<file path="src/rtl/controle_mao_pkg.sv">
// rtl/controle_mao_pkg.sv - shared encodings for the truco hand sequencer
package controle_mao_pkg;

  typedef enum logic [2:0] {
    JOGA   = 3'd0,
    PEDIDO = 3'd1,
    PONTUA = 3'd2,
    LIMPA  = 3'd3,
    FIM    = 3'd4
  } estado_t;

  localparam logic EQUIPE_A = 1'b0;
  localparam logic EQUIPE_B = 1'b1;

  typedef enum logic [1:0] {
    NADA    = 2'b00,
    GANHA_A = 2'b01,
    GANHA_B = 2'b10,
    EMPATE  = 2'b11
  } resultado_t;

  // A round that was actually won by someone (not empty, not tied)
  function automatic logic eh_vitoria(input resultado_t r);
    return (r == GANHA_A) || (r == GANHA_B);
  endfunction

  // Team that won a round; only meaningful when eh_vitoria(r)
  function automatic logic equipe_de(input resultado_t r);
    return (r == GANHA_B) ? EQUIPE_B : EQUIPE_A;
  endfunction

endpackage

</file>
<file path="src/rtl/controle_mao_historico_rodadas.sv">
// rtl/controle_mao_historico_rodadas.sv - three-round history and hand decision
module historico_rodadas
  import controle_mao_pkg::*;
(
  input  logic       clk,
  input  logic       clr,
  input  logic       grava,
  input  logic       limpa,
  input  resultado_t resultado,
  output logic       decidida,
  output logic       vencedor_mao,
  output logic       sem_pontos
);

  resultado_t r1, r2, r3;
  logic [1:0] rodada;

  // Record each round result into the next free slot; cleared between hands
  always_ff @(posedge clk) begin
    if (clr || limpa) begin
      r1     <= NADA;
      r2     <= NADA;
      r3     <= NADA;
      rodada <= 2'd0;
    end else if (grava && (rodada != 2'd3)) begin
      case (rodada)
        2'd0:    r1 <= resultado;
        2'd1:    r2 <= resultado;
        default: r3 <= resultado;
      endcase
      rodada <= rodada + 2'd1;
    end
  end

  // Decide the hand from the rounds played so far (any three results decide)
  always_comb begin
    decidida     = 1'b0;
    vencedor_mao = EQUIPE_A;
    sem_pontos   = 1'b0;
    if (r1 == EMPATE) begin
      if (eh_vitoria(r2)) begin
        decidida     = 1'b1;
        vencedor_mao = equipe_de(r2);
      end else if (r2 == EMPATE) begin
        if (eh_vitoria(r3)) begin
          decidida     = 1'b1;
          vencedor_mao = equipe_de(r3);
        end else if (r3 == EMPATE) begin
          decidida   = 1'b1;
          sem_pontos = 1'b1;
        end
      end
    end else if (eh_vitoria(r1)) begin
      if ((r2 == r1) || (r2 == EMPATE)) begin
        decidida     = 1'b1;
        vencedor_mao = equipe_de(r1);
      end else if (r2 != NADA) begin
        // rounds split 1-1: a tie in round 3 goes to the round-1 winner
        if (r3 == EMPATE) begin
          decidida     = 1'b1;
          vencedor_mao = equipe_de(r1);
        end else if (eh_vitoria(r3)) begin
          decidida     = 1'b1;
          vencedor_mao = equipe_de(r3);
        end
      end
    end
  end

endmodule

</file>
<file path="src/rtl/controle_mao.sv">
// rtl/controle_mao.sv - truco hand sequencer: rounds, stake, scoring pulses, game end
module controle_mao
  import controle_mao_pkg::*;
#(
  parameter int PONTOS_JOGO = 7,
  parameter int VALOR_MAX   = 4
) (
  input  logic       Clk,
  input  logic       Clr,
  input  logic       VenceA,
  input  logic       VenceB,
  input  logic       Empate,
  input  logic       Truco,
  input  logic       Aceita,
  input  logic       Corre,
  input  logic [2:0] PA,
  input  logic [2:0] PB,
  output logic       IncA,
  output logic       IncB,
  output logic       ClrM,
  output logic [2:0] Valor,
  output logic       Vez,
  output logic       Pedido,
  output logic       FimJogo,
  output logic       Vencedor
);

  localparam logic [3:0] META = 4'(PONTOS_JOGO);
  localparam logic [2:0] VMAX = 3'(VALOR_MAX);

  estado_t    estado, estado_n;
  logic       ganhador, ganhador_n, requerente, requerente_n;
  logic [2:0] conta, conta_n, valor_n;
  logic [3:0] pontos, pontos_n;
  logic       inca_n, incb_n, clrm_n, vez_n, pedido_n, fim_n, venc_n;
  logic       decidida, vencedor_mao, sem_pontos, grava, rodada_in;
  resultado_t resultado;

  assign rodada_in = VenceA || VenceB || Empate;
  assign grava     = (estado == JOGA) && !decidida && rodada_in;
  assign resultado = VenceA ? GANHA_A : (VenceB ? GANHA_B : EMPATE);

  historico_rodadas u_hist (
    .clk          (Clk),
    .clr          (Clr),
    .grava        (grava),
    .limpa        (estado == LIMPA),
    .resultado    (resultado),
    .decidida     (decidida),
    .vencedor_mao (vencedor_mao),
    .sem_pontos   (sem_pontos)
  );

  // State and every output register; reset wins over everything
  always_ff @(posedge Clk) begin
    if (Clr) begin
      estado     <= JOGA;
      ganhador   <= EQUIPE_A;
      requerente <= EQUIPE_A;
      conta      <= 3'd0;
      pontos     <= 4'd0;
      IncA       <= 1'b0;
      IncB       <= 1'b0;
      ClrM       <= 1'b0;
      Valor      <= 3'd1;
      Vez        <= EQUIPE_A;
      Pedido     <= 1'b0;
      FimJogo    <= 1'b0;
      Vencedor   <= 1'b0;
    end else begin
      estado     <= estado_n;
      ganhador   <= ganhador_n;
      requerente <= requerente_n;
      conta      <= conta_n;
      pontos     <= pontos_n;
      IncA       <= inca_n;
      IncB       <= incb_n;
      ClrM       <= clrm_n;
      Valor      <= valor_n;
      Vez        <= vez_n;
      Pedido     <= pedido_n;
      FimJogo    <= fim_n;
      Vencedor   <= venc_n;
    end
  end

  // Next state and next registered outputs
  always_comb begin
    estado_n     = estado;
    ganhador_n   = ganhador;
    requerente_n = requerente;
    conta_n      = conta;
    pontos_n     = pontos;
    inca_n       = 1'b0;
    incb_n       = 1'b0;
    clrm_n       = 1'b0;
    valor_n      = Valor;
    vez_n        = Vez;
    pedido_n     = Pedido;
    fim_n        = FimJogo;
    venc_n       = Vencedor;
    case (estado)
      JOGA: begin
        if (decidida) begin
          if (sem_pontos) begin
            estado_n = LIMPA;
            clrm_n   = 1'b1;
            valor_n  = 3'd1;
            vez_n    = ~Vez;
          end else begin
            estado_n   = PONTUA;
            ganhador_n = vencedor_mao;
            conta_n    = Valor;
            pontos_n   = {1'b0, (vencedor_mao == EQUIPE_B) ? PB : PA};
          end
        end else if (!rodada_in && Truco && (Valor < VMAX)) begin
          estado_n     = PEDIDO;
          pedido_n     = 1'b1;
          requerente_n = Vez;
        end
      end
      PEDIDO: begin
        if (Corre) begin
          estado_n   = PONTUA;
          pedido_n   = 1'b0;
          ganhador_n = requerente;
          conta_n    = Valor;
          pontos_n   = {1'b0, (requerente == EQUIPE_B) ? PB : PA};
        end else if (Aceita) begin
          estado_n = JOGA;
          pedido_n = 1'b0;
          valor_n  = Valor + 3'd1;
          vez_n    = ~Vez;
        end
      end
      PONTUA: begin
        // pontos tracks the winner's score including pulses already sent,
        // so the external 3-bit counter is never pushed past the target
        if ((conta != 3'd0) && (pontos < META)) begin
          conta_n  = conta - 3'd1;
          pontos_n = pontos + 4'd1;
          inca_n   = (ganhador == EQUIPE_A);
          incb_n   = (ganhador == EQUIPE_B);
        end else if (pontos >= META) begin
          estado_n = FIM;
          fim_n    = 1'b1;
          venc_n   = ganhador;
        end else begin
          estado_n = LIMPA;
          clrm_n   = 1'b1;
          valor_n  = 3'd1;
          vez_n    = ~ganhador;
        end
      end
      LIMPA:   estado_n = JOGA;
      FIM:     estado_n = FIM;
      default: estado_n = JOGA;
    endcase
  end

endmodule

</file>
<file path="config.mk">
export PLATFORM = asap7
export DESIGN_NAME = controle_mao
export DESIGN_NICKNAME = d
export VERILOG_FILES = /design/src/rtl/controle_mao_pkg.sv /design/src/rtl/controle_mao_historico_rodadas.sv /design/src/rtl/controle_mao.sv
export SDC_FILE = /design/constraint.sdc
export NUM_CORES = 1
export LEC_CHECK = 0
export BUFFER_PORTS_ARGS = -buffer_cell BUFx4_ASAP7_75t_R
export CORE_MARGIN = 2
export CORE_UTILIZATION = 50
export CORNER = BC
export DETAILED_ROUTE_END_ITERATION = 12
export PLACE_DENSITY_LB_ADDON = 0.25
export SLEW_MARGIN = 20
export SYNTH_ARGS = -nofsm -noshare
export SYNTH_HDL_FRONTEND = slang
export SYNTH_SLANG_ARGS = --single-unit
</file>
<file path="constraint.sdc">
# times in ps, capacitances in fF
create_clock -name Clk -period 210 [get_ports Clk]
set_clock_uncertainty 20 [all_clocks]
set_input_delay 63 -clock Clk [delete_from_list [all_inputs] [get_ports Clk]]
set_output_delay 63 -clock Clk [all_outputs]
set_load 2 [all_outputs]
</file>
==> results.sh, run 1 <==
export IMPL_clkLatencyLatePin_ps=37
export IMPL_r2r_slack_ps=-8
export IMPL_start_util_pct=53.2
export IMPL_diodes=0
export IMPL_power_mw=1.45
export IMPL_ys_seq_area_share_pct=32.1
export IMPL_async_reset_ff_share_pct=0
export IMPL_status="finished, violations left"
export IMPL_drv_slew=0
export IMPL_wl_m3_um=260
export IMPL_drt_pass1_iterations=3
export IMPL_final_common_cell="BUFx3"
export IMPL_layout_common_cells="46 x BUFx3, 35 x INVx1, 29 x DFFHQNx1"
export IMPL_holdBufCountCts=0
export IMPL_fin_ws_ps=-8.19
export IMPL_ir_drop_mv=8.35
export IMPL_yosysTopAreaCellShare_pct=32.1
export IMPL_power_density_nw_per_um2=40700
export IMPL_min_period_over_period_pct=104
export IMPL_grt_max_degree=13
export IMPL_num_nets_final=306
export IMPL_required_ps=220
export IMPL_setup_tns_ps=-33.9
export IMPL_critPathLaunchType="flop"
export IMPL_synth_largest_area_cell="DFFHQNx1"
export IMPL_fmax_ghz=4.58
export IMPL_area_delta_synth_final_pct=30.4
export IMPL_syn_nets=237
export IMPL_die_area_um2=130
export IMPL_cts_tree="built"
export IMPL_drc=0
export IMPL_syn_avg_cell_area_um2=0.122
export IMPL_grt_pass1_vias=2069
export IMPL_vias_per_cell=6.35
export IMPL_pre_cts_ws_ps=-18.1
export IMPL_core_um2=51.2
export IMPL_hpwl_um=454
export IMPL_finalWorstPathRequiredPeriod_ps=218
export IMPL_cp_max_fo=3
export IMPL_rows=26
export IMPL_utilization_pct=69.5
export IMPL_relSlewSlack_pct=88.1
export IMPL_failed_checks="negative setup slack"
export IMPL_top_layer="M5"
export IMPL_tightest_slew_ps=37.9
export IMPL_wl_m2_um=217
export IMPL_static_leakage_power_nw=26.0
export IMPL_rsz0062_at_grt="yes"
export IMPL_grt_pass1_wl_um=886
export IMPL_critPathCaptureType="flop"
export IMPL_place_congestion=0.556
export IMPL_cts_root_buffer="BUFx2"
export IMPL_grtUsageTotal_pct=5.34
export IMPL_die_y_um=11.4
export IMPL_holdCritPathClass="flop to flop"
export IMPL_ys_types=33
export IMPL_vias=2190
export IMPL_wl_m4_um=44
export IMPL_first_iter_violations=46
export IMPL_cts_buffers=5
export IMPL_drv_cap=0
export IMPL_dieWidth_um=11.4
export IMPL_io_buffers=23
export IMPL_wl_per_cell_um=1.59
export IMPL_synth_top_flop_cell="DFFHQNx1"
export IMPL_synth_area_um2=27.3
export IMPL_finalSetupViolations=7
export IMPL_clockBufferDepth=2
export IMPL_path_clk_slew_ps=21
export IMPL_antenna_left=0
export IMPL_post_route_cells_drive_above_1_share_pct=47.8
export IMPL_clkSinkCount=30
export IMPL_h_tree_depth=2
export IMPL_syn_inst=223
export IMPL_ys_warnings_count=1
export IMPL_num_io_pins=24
export IMPL_overflow=0
export IMPL_wirelength_um=547
export IMPL_hold_viol=0
export IMPL_synth_area_leaders="DFFHQNx1 32%, INVx1 5.8%, NAND2x1 5.5%"
export IMPL_ys_ff_latch=30
export IMPL_crit_arrival_ps=228
export IMPL_critical_path_class="flop to flop"
-- where the power goes --
group | switching (mW) | total [mW] | internal, mW
Clock | 0.0755 | 0.157 | 0.0813
Combinational | 0.403 | 0.917 | 0.514
Sequential | 0.0462 | 0.374 | 0.328
Total | 0.525 | 1.45 | 0.924
-- final timing paths --
| kind | depth (start not counted) | end | from |
|---|---|---|---|
| max | 7 | Valor[2] | u_hist.r2[0] |
| min | 1 | Pedido | Pedido |
| max reg2reg | 7 | Valor[2] | u_hist.r2[0] |
| min reg2reg | 1 | Pedido | Pedido |
-- cells in the mapped netlist (3+ instances only) --
| library cell | instances |
|---|---|
| INVx1 | 36 |
| DFFHQNx1 | 30 |
| NAND2x1 | 17 |
| AND3x1 | 16 |
| AO21x1 | 15 |
| AND2x2 | 13 |
| OA211x2 | 12 |
| OR3x1 | 11 |
| OA21x2 | 9 |
| NOR2x1 | 6 |
| OAI21x1 | 6 |
| AOI21x1 | 5 |
| OA31x2 | 5 |
| BUFx2 | 4 |
| BUFx6f | 4 |
| XNOR2x2 | 4 |
| AND4x1 | 3 |
| AND4x2 | 3 |
| AOI211x1 | 3 |
| OR2x2 | 3 |
-- through the flow --
| stage | area [µm²] | instances | hold slack (ps) |
|---|---|---|---|
| final | 35.5 | 345 | 20.6 |
| after global routing | 35.5 | 345 | 23.2 |
| after CTS | 35.3 | 343 | 21.0 |
| after detailed placement | 34.4 | 334 | 20.9 |
| after global placement | 34.4 | 334 | 20.4 |
| after floorplan | 27.5 | 223 | 19.0 |
-- sequential cells by signal, summed over array words and instances (netlist names) --
signal and flops:
u_hist.r3 2, ganhador 1, IncB 1, FimJogo 1
u_hist.r2 2, u_hist.r1 2, Vencedor 1, Valor 3
IncA 1, estado 3, Vez 1, requerente 1
pontos 4, u_hist.rodada 2, ClrM 1, conta 3
Pedido 1
-- critical path: stages (launching register included) --
cell      delay [ps]
DFFHQNx1          40
OR4x2             36
BUFx3             16
OAI21x1            9
AND4x1            28
AND4x1            25
XNOR2x2           21
AND2x2            14
-- kinds of logic (layout without fill, tap and decap cells) --
logic type,Yosys count,in the layout,synth area share [%]
compound gates,63,63,28.3
xor+xnor,6,6,3.53
buf+inv,45,115,9.42
flops,30,30,32.1
simple gates,79,79,26.6
-- what timing repair did --
action | 4_1_cts | 5_1_grt
gates resized for setup | 2 | 2
setup buffers | 1 | 2
setup endpoints to repair | 9 | 19
pin swaps | 5 | 9
-- final cells by class --
cell class	count	area [µm²]
multi-input combinational	148	16.2
inverter	36	1.59
timing repair buffer	71	6.66
tap	52	1.52
clock buffer	8	0.787
fill	284	15.6
sequential	30	8.76
-- layer usage --
layer,vias up,global-route usage (%)
M3,106,11.0
M4,19,1.36
M2,1157,11.3
M6,0,0
M7,-,0
M1,908,-
M5,0,2.15
No activity file was read; power rests on OpenSTA's default activity.
==> run 2: changes to the inputs <==
==> constraint.sdc (replaced) <==
# times in ps, capacitances in fF
create_clock -name Clk -period 199 [get_ports Clk]
set_clock_uncertainty 20 [all_clocks]
set_input_delay 59.7 -clock Clk [delete_from_list [all_inputs] [get_ports Clk]]
set_output_delay 59.7 -clock Clk [all_outputs]
set_load 2 [all_outputs]
==> results.sh, run 2 (synthesis results as in run 1) <==
export IMPL_clkLatencyLatePin_ps=37
export IMPL_wl_m4_um=45
export IMPL_rows=26
export IMPL_wl_m2_um=221
export IMPL_hold_end="Pedido"
export IMPL_critPathCaptureType="flop"
export IMPL_crit_arrival_ps=226
export IMPL_min_period_over_period_pct=108
export IMPL_rr_worst_depth=7
export IMPL_power_density_nw_per_um2=43500
export IMPL_path_clk_slew_ps=22
export IMPL_vias_per_cell=6.34
export IMPL_critPathLaunchType="flop"
export IMPL_place_congestion=0.575
export IMPL_area_delta_synth_final_pct=33.7
export IMPL_r2r_slack_ps=-17
export IMPL_regMostFlops="pontos"
export IMPL_num_nets_final=312
export IMPL_holdBufCountCts=0
export IMPL_grt_pass1_vias=2119
export IMPL_hold_depth=2
export IMPL_fillers=276
export IMPL_grtUsageTotal_pct=5.53
export IMPL_failed_checks="negative setup slack"
export IMPL_wirelength_um=562
export IMPL_h_tree_depth=2
export IMPL_critPathLaunch="u_hist.r2[0]"
export IMPL_first_iter_violations=97
export IMPL_static_leakage_power_nw=27.1
export IMPL_pre_cts_ws_ps=-25.3
export IMPL_core_um2=51.2
export IMPL_overflow=0
export IMPL_r2r_end="Valor[2]"
export IMPL_clockBufferDepth=2
export IMPL_fin_ws_ps=-16.8
export IMPL_final_common_cell="BUFx3"
export IMPL_cp_max_fo=3
export IMPL_wl_m3_um=271
export IMPL_required_ps=209
export IMPL_drc=0
export IMPL_finalSetupViolations=20
export IMPL_finalWorstPathRequiredPeriod_ps=216
export IMPL_fmax_ghz=4.63
export IMPL_wl_per_cell_um=1.60
export IMPL_relSlewSlack_pct=87.8
export IMPL_cts_root_buffer="BUFx2"
export IMPL_critical_path_class="flop to flop"
export IMPL_utilization_pct=71.2
export IMPL_grt_pass1_wl_um=917
export IMPL_drt_pass1_iterations=4
export IMPL_cts_buffers=5
export IMPL_largest_reg_flops=4
export IMPL_io_buffers=23
export IMPL_drv_slew=0
export IMPL_cts_tree="built"
export IMPL_antenna_left=0
export IMPL_start_util_pct=53.2
export IMPL_grt_max_degree=13
export IMPL_post_route_cells_drive_above_1_share_pct=49.2
export IMPL_dieWidth_um=11.4
export IMPL_ir_drop_mv=7.90
export IMPL_die_area_um2=130
export IMPL_final_cell_area_um2=36.4
export IMPL_power_mw=1.58
export IMPL_worstHoldStart="Clr"
export IMPL_status="finished, violations left"
export IMPL_vias=2225
export IMPL_r2r_start="u_hist.r2[0]"
export IMPL_rsz0062_at_grt="yes"
export IMPL_layout_common_cells="48 x BUFx3, 33 x INVx1, 29 x DFFHQNx1"
export IMPL_dpl_cell_area_um2=34.9
export IMPL_die_y_um=11.4
export IMPL_holdCritPathClass="primary input to flop"
export IMPL_hold_viol=0
export IMPL_clkSinkCount=30
export IMPL_num_io_pins=24
export IMPL_tightest_slew_ps=39.2
export IMPL_hpwl_um=468
export IMPL_drv_cap=0
export IMPL_diodes=0
-- run 2: power breakdown --
| part | leakage, nW | internal (mW) | switching (mW) |
|---|---|---|---|
| clock network | 0.576 | 0.0859 | 0.0813 |
| logic | 21.6 | 0.582 | 0.442 |
| registers | 4.90 | 0.346 | 0.0473 |
-- run 2: cell type report --
class / count / area [µm²] / share of cell area [%]
Clock buffer: 8 / 0.787 / 2.16
Inverter: 36 / 1.62 / 4.44
Multi-Input combinational cell: 148 / 16.3 / 44.8
Sequential cell: 30 / 8.76 / 24.1
Tap cell: 52 / 1.52 / 4.16
Timing Repair Buffer: 77 / 7.42 / 20.4
-- run 2: worst max-delay path by stage --
stage | cells past startpoint | end | slack (ps)
floorplan | 7 | u_hist.r2[0] | -34
global placement | 7 | Valor[2] | -25
detailed placement | 7 | Valor[2] | -25
CTS | 7 | Valor[2] | -16
global route | 7 | Valor[2] | -22
finish | 7 | Valor[2] | -17
-- run 2: per-stage QoR --
stage / hold WS, ps / TNS, ps / cells
final: 20.1 / -185 / 351
after global routing: 19.8 / -305 / 351
after CTS: 19.1 / -176 / 350
after detailed placement: 20.4 / -377 / 339
after global placement: 20.4 / -357 / 339
after floorplan: 19.0 / -456 / 223
-- run 2: worst max-delay path, cell delays in order (launching register included) --
cell	delay, ps
DFFHQNx1	40
OR4x2	36
BUFx3	16
OAI21x1	9
AND4x1	27
AND4x1	24
XNOR2x2	21
AND2x2	14
-- run 2: timing repair --
action | 4_1_cts | 5_1_grt
setup buffers | 3 | 1
setup endpoints to repair | 21 | 26
gates cloned | 0 | 0
pin swaps | 17 | 7
hold endpoints to repair | 0 | 0
gates resized for setup | 2 | 6
-- run 2: routing by layer --
layer	track usage, %	vias to the layer above	share of wire, %
M5	2.15	0	4.3
M7	0	-	0
M2	12.1	1170	39
M3	11.1	115	48
M4	1.36	20	8.0
M6	0	0	0
M1	-	920	-
